==> src/rtl/retire_trace_pkg.sv <==
// Shared types for the retire trace buffer: the retire record payload,
// the capture FSM state encoding and counter widths.
package retire_trace_pkg;

    localparam int unsigned XLEN       = 32;
    localparam int unsigned REG_AW     = 5;
    localparam int unsigned DROP_CNT_W = 16;

    // One retired instruction as captured from the hart (103 bits).
    typedef struct packed {
        logic [XLEN-1:0]   pc;
        logic [XLEN-1:0]   inst;
        logic [REG_AW-1:0] rd_waddr;
        logic [XLEN-1:0]   rd_wdata;
        logic              trap;
        logic              halt;
    } retire_rec_t;

    localparam int unsigned REC_W = $bits(retire_rec_t);

    typedef enum logic [1:0] {
        RUN    = 2'd0,
        HALTED = 2'd1,
        DONE   = 2'd2
    } state_e;

endpackage

==> src/rtl/retire_trace_buf_sync_fifo.sv <==
// sync_fifo: single-clock FIFO with occupancy count.
// Ports:
//   clk_i, rst_ni           clock, async active-low reset
//   push_i / wdata_i        write request and data (accepted if not full or popping)
//   pop_i                   read request (ignored when empty)
//   rdata_o                 head entry, zero when empty
//   count_o, full_o, empty_o occupancy status
module sync_fifo #(
    parameter int unsigned WIDTH = 8,
    parameter int unsigned DEPTH = 16,
    localparam int unsigned AW   = $clog2(DEPTH)
) (
    input  logic             clk_i,
    input  logic             rst_ni,
    input  logic             push_i,
    input  logic             pop_i,
    input  logic [WIDTH-1:0] wdata_i,
    output logic [WIDTH-1:0] rdata_o,
    output logic [AW:0]      count_o,
    output logic             full_o,
    output logic             empty_o
);

    logic [WIDTH-1:0] mem_q [DEPTH];
    logic [AW-1:0]    wr_ptr_q, wr_ptr_d;
    logic [AW-1:0]    rd_ptr_q, rd_ptr_d;
    logic [AW:0]      count_q,  count_d;
    logic             push_ok;
    logic             pop_ok;

    assign empty_o = (count_q == '0);
    assign full_o  = (count_q == (AW+1)'(DEPTH));
    assign pop_ok  = pop_i & ~empty_o;
    // When full, a same-cycle pop frees the slot being written.
    assign push_ok = push_i & (~full_o | pop_ok);

    // Pointer and occupancy update; pointers wrap naturally at DEPTH.
    always_comb begin
        wr_ptr_d = wr_ptr_q;
        rd_ptr_d = rd_ptr_q;
        count_d  = count_q + (AW+1)'(push_ok) - (AW+1)'(pop_ok);
        if (push_ok) wr_ptr_d = wr_ptr_q + AW'(1);
        if (pop_ok)  rd_ptr_d = rd_ptr_q + AW'(1);
    end

    always_ff @(posedge clk_i or negedge rst_ni) begin
        if (!rst_ni) begin
            wr_ptr_q <= '0;
            rd_ptr_q <= '0;
            count_q  <= '0;
        end else begin
            wr_ptr_q <= wr_ptr_d;
            rd_ptr_q <= rd_ptr_d;
            count_q  <= count_d;
        end
    end

    // Storage needs no reset; contents are only visible through count.
    always_ff @(posedge clk_i) begin
        if (push_ok) mem_q[wr_ptr_q] <= wdata_i;
    end

    assign count_o = count_q;
    assign rdata_o = empty_o ? '0 : mem_q[rd_ptr_q];

endmodule

==> src/rtl/retire_trace_buf.sv <==
// retire_trace_buf: captures hart retire records into a FIFO and drains them
// over a valid/ready stream; tracks retired/dropped counts and halt status.
// Optional feature macro: RETIRE_TRACE_PC_CHECK_EN (PC continuity check).
// Ports:
//   i_clk, i_rst_n          clock, async active-low reset
//   i_retire_*              retire record sampled every cycle (hart cannot stall)
//   o_trace_*, i_trace_ready head record stream
//   o_count/o_full/o_empty  FIFO occupancy
//   o_overflow/o_drop_cnt   dropped-record status
//   o_retired_cnt           retires seen while running
//   o_halted/o_done         FSM status
//   o_pc_mismatch/o_mismatch_pc PC continuity result (zero when check not built)
module retire_trace_buf
    import retire_trace_pkg::*;
#(
    parameter int unsigned DEPTH = 16,
    localparam int unsigned AW   = $clog2(DEPTH)
) (
    input  logic                  i_clk,
    input  logic                  i_rst_n,
    input  logic                  i_retire_valid,
    input  logic [31:0]           i_retire_pc,
    input  logic [31:0]           i_retire_next_pc,
    input  logic [31:0]           i_retire_inst,
    input  logic [4:0]            i_retire_rd_waddr,
    input  logic [31:0]           i_retire_rd_wdata,
    input  logic                  i_retire_trap,
    input  logic                  i_retire_halt,
    output logic                  o_trace_valid,
    input  logic                  i_trace_ready,
    output logic [31:0]           o_trace_pc,
    output logic [31:0]           o_trace_inst,
    output logic [4:0]            o_trace_rd_waddr,
    output logic [31:0]           o_trace_rd_wdata,
    output logic                  o_trace_trap,
    output logic                  o_trace_halt,
    output logic [AW:0]           o_count,
    output logic                  o_full,
    output logic                  o_empty,
    output logic                  o_overflow,
    output logic [DROP_CNT_W-1:0] o_drop_cnt,
    output logic [31:0]           o_retired_cnt,
    output logic                  o_halted,
    output logic                  o_done,
    output logic                  o_pc_mismatch,
    output logic [31:0]           o_mismatch_pc
);

    state_e                state_q, state_d;
    retire_rec_t           wr_rec;
    retire_rec_t           rd_rec;
    logic [AW:0]           fifo_count;
    logic                  fifo_full;
    logic                  fifo_empty;
    logic                  run_retire;
    logic                  push;
    logic                  pop;
    logic                  drop;
    logic                  overflow_q, overflow_d;
    logic [DROP_CNT_W-1:0] drop_cnt_q, drop_cnt_d;
    logic [31:0]           retired_cnt_q, retired_cnt_d;

    // Retires only count while running; halted retires are ignored entirely.
    assign run_retire = i_retire_valid & (state_q == RUN);
    assign pop        = ~fifo_empty & i_trace_ready;
    assign push       = run_retire & (~fifo_full | pop);
    assign drop       = run_retire & fifo_full & ~pop;

    assign wr_rec = '{pc:       i_retire_pc,
                      inst:     i_retire_inst,
                      rd_waddr: i_retire_rd_waddr,
                      rd_wdata: i_retire_rd_wdata,
                      trap:     i_retire_trap,
                      halt:     i_retire_halt};

    sync_fifo #(
        .WIDTH (REC_W),
        .DEPTH (DEPTH)
    ) u_fifo (
        .clk_i   (i_clk),
        .rst_ni  (i_rst_n),
        .push_i  (push),
        .pop_i   (pop),
        .wdata_i (wr_rec),
        .rdata_o (rd_rec),
        .count_o (fifo_count),
        .full_o  (fifo_full),
        .empty_o (fifo_empty)
    );

    // Next state: halt record moves to HALTED, then DONE once drained.
    always_comb begin
        state_d = state_q;
        case (state_q)
            RUN:     if (run_retire & i_retire_halt) state_d = HALTED;
            HALTED:  if (fifo_empty) state_d = DONE;
            DONE:    state_d = DONE;
            default: state_d = RUN;
        endcase
    end

    always_ff @(posedge i_clk or negedge i_rst_n) begin
        if (!i_rst_n) state_q <= RUN;
        else          state_q <= state_d;
    end

    // Retire and drop accounting; drop count saturates at all-ones.
    always_comb begin
        overflow_d    = overflow_q;
        drop_cnt_d    = drop_cnt_q;
        retired_cnt_d = retired_cnt_q;
        if (run_retire) retired_cnt_d = retired_cnt_q + 32'd1;
        if (drop) begin
            overflow_d = 1'b1;
            if (drop_cnt_q != '1) drop_cnt_d = drop_cnt_q + DROP_CNT_W'(1);
        end
    end

    always_ff @(posedge i_clk or negedge i_rst_n) begin
        if (!i_rst_n) begin
            overflow_q    <= 1'b0;
            drop_cnt_q    <= '0;
            retired_cnt_q <= '0;
        end else begin
            overflow_q    <= overflow_d;
            drop_cnt_q    <= drop_cnt_d;
            retired_cnt_q <= retired_cnt_d;
        end
    end

`ifdef RETIRE_TRACE_PC_CHECK_EN
    logic [31:0] exp_pc_q, exp_pc_d;
    logic        have_prev_q, have_prev_d;
    logic        pc_mismatch_q, pc_mismatch_d;
    logic [31:0] mismatch_pc_q, mismatch_pc_d;
    logic        mismatch;

    // Checked on every running retire, including ones that get dropped.
    assign mismatch = run_retire & have_prev_q & (i_retire_pc != exp_pc_q);

    always_comb begin
        exp_pc_d      = exp_pc_q;
        have_prev_d   = have_prev_q;
        pc_mismatch_d = pc_mismatch_q | mismatch;
        mismatch_pc_d = mismatch_pc_q;
        if (run_retire) begin
            exp_pc_d    = i_retire_next_pc;
            have_prev_d = 1'b1;
        end
        if (mismatch & ~pc_mismatch_q) mismatch_pc_d = i_retire_pc;
    end

    always_ff @(posedge i_clk or negedge i_rst_n) begin
        if (!i_rst_n) begin
            exp_pc_q      <= '0;
            have_prev_q   <= 1'b0;
            pc_mismatch_q <= 1'b0;
            mismatch_pc_q <= '0;
        end else begin
            exp_pc_q      <= exp_pc_d;
            have_prev_q   <= have_prev_d;
            pc_mismatch_q <= pc_mismatch_d;
            mismatch_pc_q <= mismatch_pc_d;
        end
    end

    assign o_pc_mismatch = pc_mismatch_q;
    assign o_mismatch_pc = mismatch_pc_q;
`else
    logic unused_next_pc;
    assign unused_next_pc = ^i_retire_next_pc;
    assign o_pc_mismatch  = 1'b0;
    assign o_mismatch_pc  = '0;
`endif

    assign o_trace_valid    = ~fifo_empty;
    assign o_trace_pc       = rd_rec.pc;
    assign o_trace_inst     = rd_rec.inst;
    assign o_trace_rd_waddr = rd_rec.rd_waddr;
    assign o_trace_rd_wdata = rd_rec.rd_wdata;
    assign o_trace_trap     = rd_rec.trap;
    assign o_trace_halt     = rd_rec.halt;
    assign o_count          = fifo_count;
    assign o_full           = fifo_full;
    // Held low while reset is asserted so every output reads zero in reset.
    assign o_empty          = fifo_empty & i_rst_n;
    assign o_overflow       = overflow_q;
    assign o_drop_cnt       = drop_cnt_q;
    assign o_retired_cnt    = retired_cnt_q;
    assign o_halted         = (state_q != RUN);
    assign o_done           = (state_q == DONE);

endmodule

==> config.mk <==
export PLATFORM = ihp-sg13g2
export DESIGN_NAME = retire_trace_buf
export DESIGN_NICKNAME = d
export VERILOG_FILES = /design/src/rtl/retire_trace_pkg.sv /design/src/rtl/retire_trace_buf_sync_fifo.sv /design/src/rtl/retire_trace_buf.sv
export SDC_FILE = /design/constraint.sdc
export NUM_CORES = 2
export LEC_CHECK = 0
export BUFFER_PORTS_ARGS = -buffer_cell sg13g2_buf_2
export CAP_MARGIN = 20
export CORE_UTILIZATION = 55
export CTS_CLUSTER_SIZE = 5
export DETAILED_ROUTE_END_ITERATION = 8
export PLACE_DENSITY = 0.75
export SYNTH_ARGS = -nofsm -noshare
export SYNTH_HDL_FRONTEND = slang
export SYNTH_SLANG_ARGS = --single-unit
==> constraint.sdc <==
create_clock -name i_clk -period 3.3 [get_ports i_clk]
set_clock_uncertainty 0.05 [all_clocks]
set_input_delay 0 -clock i_clk [delete_from_list [all_inputs] [get_ports i_clk]]
set_output_delay 0 -clock i_clk [all_outputs]
set_load 0.02 [all_outputs]
== Word level (Yosys, flattened, before mapping) ==
Memory sizes are Yosys's and may differ from the RTL's.
Cells that the tools add are included.

* Order comparisons: 0
* Shift-type cells: 0
* Bitwise operators: 14
* Muxes and demuxes: 6
* Reductions and logical operators: 5
* Equality and inequality tests: 6
* Add/sub/neg operators: 6
* Multiply operators: 0
* Divide/modulo/power cells: 0

{| class="wikitable"
|+ Operators with widths
! cell !! number
|-
| $mux W103 || 1
|-
| $add A32 B1 Y32 const B || 1
|-
| $add A16 B1 Y16 const B || 1
|-
| $ne A16 B16 Y1 const B || 1
|-
| $and A1 B1 Y1 || 9
|-
| $add A4 B1 Y4 const B || 2
|-
| $pmux W2 S3 || 1
|-
| $add A5 B1 Y5 || 1
|-
| $eq A5 B5 Y1 const B || 1
|-
| $logic_not A5 Y1 || 1
|-
| $sub A5 B1 Y5 || 1
|-
| $mux W2 || 2
|-
| $reduce_and A2 Y1 || 2
|-
| $not A1 Y1 || 3
|-
| $eq A2 B1 Y1 const B || 1
|-
| $eq A2 B2 Y1 const B || 1
|-
| $logic_not A2 Y1 || 1
|-
| $mux W1 || 2
|-
| $ne A2 B1 Y1 const B || 1
|-
| $ne A2 B2 Y1 const B || 1
|-
| $or A1 B1 Y1 || 2
|-
| $reduce_bool A2 Y1 || 1
|}

* Input bits: 139
* Memories: 1
* Logic and storage cells: 45
* Bits in latches: 0
* Memory bits (read-only): 0
* Bits in registers: 64
* RAM bits: 1648
* Output and inout bits: 195

{| class="wikitable"
|+ Memories
! name !! depth !! bits a word !! rd ports !! clocked after Yosys merged registers in !! wr ports !! line !! source
|-
| u_fifo.mem_q || 16 || 103 || 1 || 0 || 1 || retire_trace_buf_sync_fifo.sv:24 || <nowiki>logic [WIDTH-1:0] mem_q [DEPTH];</nowiki>
|}

== Longest topological paths before layout ==
* Depth after elaboration: 8
* Gate-level depth with buffers: 12
* Gate-level depth less buffers: 6

== By module ==
Synthesis repeated with hierarchy kept, for this count alone.

* Cell total of the unflattened synthesis: 5056
* Area, all modules: 145218.6 um2

{| class="wikitable"
|+ Modules (own cells, without submodules)
! module !! area each (um2) !! sequential area each (um2) !! instances !! cells each
|-
| sync_fifo || 140441.4 || 81370.4 || 1 || 4793
|-
| retire_trace_buf || 4777.2 || 2498.4 || 1 || 263
|}

== Least setup slack after synthesis ==
Ideal clock, no wire load.

* Kind: reg-to-reg
* Start point: reg u_fifo.count_q[1] (netlist: u_fifo.count_o[1])
* End point: mem u_fifo.mem_q[11][100] (netlist name)
* Arrival: 1.295 ns
* Slack: 1.833 ns
* Cell stages (with the launch flop): 12
* Clock period less this slack: 1.467 ns
* Setup time: 0.122 ns
* Required time: 3.128 ns
* Path buffers: 6
* Cells stage by stage: dfrbpq_1 buf_4 nor4_2 buf_4 nand2_2 nand4_1 buf_4 or2_1 buf_8 buf_16 buf_16 mux2_1

* Cells in the longest elaborated chain, start to end: 8
* Elaborated cells on any way between the ends: 12
* Those cells by class: 1 x eq/ne; 2 x mux; 8 x bitwise; 1 x reduce/logical

{| class="wikitable"
|+ Ends and longest elaborated chain
! item !! line !! source
|-
| from (decl) || retire_trace_buf_sync_fifo.sv:27 || <nowiki>logic [AW:0] count_q, count_d;</nowiki>
|-
| from (signal assigned) || retire_trace_buf_sync_fifo.sv:54 || <nowiki>count_q <= count_d;</nowiki>
|-
| $logic_not A5 Y1 || retire_trace_buf_sync_fifo.sv:31 || <nowiki>assign empty_o = (count_q == '0);</nowiki>
|-
| $not A1 Y1 || retire_trace_buf_sync_fifo.sv:33, retire_trace_buf.sv:65 ||
|-
| $and A1 B1 Y1 || retire_trace_buf.sv:65 || <nowiki>assign pop = ~fifo_empty & i_trace_ready;</nowiki>
|-
| $or A1 B1 Y1 or $and A1 B1 Y1 (tied branches) || retire_trace_buf.sv:66, retire_trace_buf_sync_fifo.sv:33 ||
|-
| $and A1 B1 Y1 or $or A1 B1 Y1 (tied branches) || retire_trace_buf.sv:66, retire_trace_buf_sync_fifo.sv:35 ||
|-
| $and A1 B1 Y1 (*) || retire_trace_buf_sync_fifo.sv:35 || <nowiki>assign push_ok = push_i & (~full_o | pop_ok);</nowiki>
|-
| $mux W1 (*) || retire_trace_buf_sync_fifo.sv:60 || <nowiki>if (push_ok) mem_q[wr_ptr_q] <= wdata_i;</nowiki>
|-
| $mux W1 (not written as such) (*) || retire_trace_buf_sync_fifo.sv:60 ||
|-
| to (decl) || retire_trace_buf_sync_fifo.sv:24 ||
|}

Mark *: on every way between the ends. The rest lies on a longest branch, timed or not.

== Worst setup path after layout ==
* Start point: reg u_fifo.count_q[1] (netlist: u_fifo.count_o[1])
* End point: out o_trace_inst[19]

* Cells in the longest elaborated chain, start to end: 2

{| class="wikitable"
|+ Ends and longest elaborated chain
! item !! line !! source
|-
| $logic_not A5 Y1 || retire_trace_buf_sync_fifo.sv:31 ||
|-
| $mux W103 || retire_trace_buf_sync_fifo.sv:64 || <nowiki>assign rdata_o = empty_o ? '0 : mem_q[rd_ptr_q];</nowiki>
|-
| to (decl) || retire_trace_buf.sv:32 || <nowiki>output logic [31:0] o_trace_inst,</nowiki>
|}

Every way passes these cells.

==> impl_metrics.tcl <==
set metrics [dict create \
    status "finished, violations left" \
    violations "fanout limit" \
    timing.rr.end "u_fifo.mem_q[15][57]" \
    rows 136 \
    nFillCells 10530 \
    routabilityCongestion 0.4730 \
    grtUsageTotal_pct 10.98 \
    area_growth_pct 24.20 \
    setup_viol 0 \
    vias 45960 \
    cts_tree "built" \
    drv_cap 0 \
    endpoint_kind "primary output" \
    routed_wl_um 262600 \
    slew_violations 0 \
    ios 334 \
    clockBufferDepth 4 \
    cts_buffers 424 \
    globalRoute.totalOverflow 0 \
    synth_compound_area_share_pct 1.358 \
    worstSetupStartpointType "flip-flop" \
    r2r_slack_ps 790 \
    rr_worst_depth 7 \
    first_iter_violations 1761 \
    post_synth.cell_area_avg_sq_um 28.48 \
    ir_drop_v 0.008976 \
    hold_path_depth 3 \
    syn_area_sq_um 146600 \
    clkTransAtPathRegs_ps 20 \
    hp-start "i_retire_inst[19]" \
    yosys.area_share.simple_pct 2.039 \
    die_area_sq_um 303800 \
    postRouteAntennaNets 0 \
    port_buffers 268 \
    drc 0 \
    antenna_found_initial 4 \
    firstDrtPassIters 5 \
    dp.cells 7215 \
    hold_class "in2reg" \
    root_buffer "buf_16" \
    hold_viol 0 \
    cts_resized 0 \
    dieWidth_um 551.2 \
    synth_cells 5146 \
    cts_max_level 6 \
    leakage_nw 6825 \
    drv_fanout 1 \
    synth-seq-cells 1712 \
    crit_type "reg2out" \
    yosys.area_share.xor_xnor_pct 0.5348 \
    synth.distinct_cells 36 \
    dpl_cell_area_sq_um 157900 \
    grt_pass1_vias 51850 \
    period_needed_ps 2702 \
    clkLatencyLatePin_ps 450 \
    post-route-cell-area_sq_um 182000 \
    hpwlAfterDp_um 188600 \
    cts.sinks 1712 \
    post-route-period-util_pct 81.88 \
    layout-drive-gt1-share_pct 11.02 \
    tightest_slew_ps 823.1 \
    ys_seq_area_share_pct 57.22 \
    slew_headroom_pct 67.17 \
    grt_pass1_wl_um 399500 \
    r2r_start "state_q[0]" \
    synth_comb_area_leader "multiplexers" \
    hold_end "u_fifo.mem_q[10][58]" \
    timing.setup.tns_ps 0 \
    initial_utilization_pct 55.30 \
    fin_nets 7963 \
    rsz0062_at_grt "false" \
    die_y_um 551.2 \
    synth_ff_type "dfrbpq_1" \
    grt_max_degree 17 \
    max_freq_ghz 0.3701 \
    critical_path_required_ps 3250 \
    powerDensity_nw_per_um2 500.9 \
    synth.area.mux_share_pct 32.41 \
    yosysWarnings 1 \
    nWellTaps 0 \
    coreArea_sq_um 265000 \
    final_cells 7865 \
    drt-wirelength-per-cell_um 33.39 \
    vias_per_cell 5.844 \
    arrival_ps 2650 \
    path_max_fanout 8 \
]
[repair_timing]
action / in CTS / in global routing
setup buffers: 0 / 0
hold buffers: 183 / 0
hold endpoints to repair: 1647 / 0
[through the flow]
step	util (%)	total power (W)	hold slack [ps]	setup WS (ps)
CTS	68.68	0.09144	2.612	363.6
detailed placement	59.59	0.06286	148.1	826.5
global route	68.69	0.09425	4.199	128.9
floorplan	-	0.05783	45.53	1833
finish	68.69	0.09118	106.4	598.0
global placement	59.59	0.06230	144.5	902.1
[critical path, cell delays in order (launching register included)]
cell and delay [ps]:
dfrbpq_1 260, nor4_2 120, and2_1 130, inv_2 90
and2_1 330, buf_1 360, buf_1 340, buf_1 230
nand2_1 80, o21ai_1 100, buf_2 160
[kinds of logic (layout without fill, tap and decap cells)]
kind of cell / Yosys count / after routing
AND/OR/NAND/NOR: 340 / 340
multiplexers: 2165 / 2165
other: 2 / 1682
AO/OA/AOI/OAI: 218 / 218
buffers and inverters: 655 / 1694
XOR/XNOR: 54 / 54
flip-flops: 1712 / 1712
[report_power, final]
group | internal, W | switching, W
Clock | 0.0204 | 0.00785
Combinational | 0.0127 | 0.00832
Sequential | 0.0391 | 0.00278
[flip-flops by register name, summed over array words and instances (netlist names)]
| register | count |
|---|---|
| o_drop_cnt | 16 |
| o_retired_cnt | 32 |
| u_fifo.count_o | 5 |
| u_fifo.rd_ptr_q | 4 |
| o_overflow | 1 |
| u_fifo.wr_ptr_q | 4 |
| state_q | 2 |
| u_fifo.mem_q | 1648 |
[cell type report]
cell class                 count  area, sq um  area share (%)
sequential                  1712        83870           46.07
multi-input combinational   2777        53270           29.26
inverter                      18        99.79         0.05482
antenna                        1        5.443        0.002990
tie                         1681        12200           6.702
clock buffer                 466        21120           11.60
timing repair buffer        1210        11470           6.302
[cell usage in the layout, fill, tap and decap left out, drive strengths merged]
cell	n
o21ai	110
tielo	33
mux4	412
inv	18
nor4	8
dfrbpq	1712
or3	2
and3	2
nand2b	4
nor2b	106
antennanp	1
dlygate4sd3	183
and4	5
mux2	1753
nand2	128
xor2	17
nor3	8
nand3	21
tiehi	1648
nor2	25
a21o	2
and2	7
or2	6
nand3b	1
xnor2	37
nand4	17
buf	1493
a21oi	106
[worst max-delay path by stage]
stage                            from               endpoint  slack [ps]  cells after the start
floorplan           u_fifo.count_o[1]  u_fifo.mem_q[11][100]        1830                     11
global placement           state_q[0]   u_fifo.mem_q[10][14]         900                      7
detailed placement         state_q[0]    u_fifo.mem_q[9][60]         830                      7
CTS                 u_fifo.count_o[1]    o_trace_rd_waddr[1]         360                      9
global route        u_fifo.count_o[1]    o_trace_rd_waddr[1]         130                      9
finish              u_fifo.count_o[1]       o_trace_inst[19]         600                     10
[per-layer routing]
layer / up-vias / wire length, um / global-route usage [%] / part of all wire [%]
Metal1: 24230 / - / - / -
Metal2: 21340 / 147000 / 27.32 / 56
Metal3: 392 / 113000 / 17.38 / 43
Metal4: 0 / 2724 / 0.07579 / 1.0
Metal5: - / 0 / 0 / 0
[synth_stat cells (21+ instances only)]
master	instances	share of area, %
buf_16	62	1.9
buf_1	353	1.7
xnor2_1	37	0.37
nand2_1	127	0.63
buf_4	28	0.28
nor2_1	21	0.10
buf_8	122	2.0
mux4_1	412	11
dfrbpq_1	1712	57
a21oi_1	105	0.65
nor2b_1	106	0.66
mux2_1	1753	22
buf_2	72	0.45
o21ai_1	110	0.68
nand3_1	21	0.13
No activity file was read; power rests on OpenSTA's default activity.
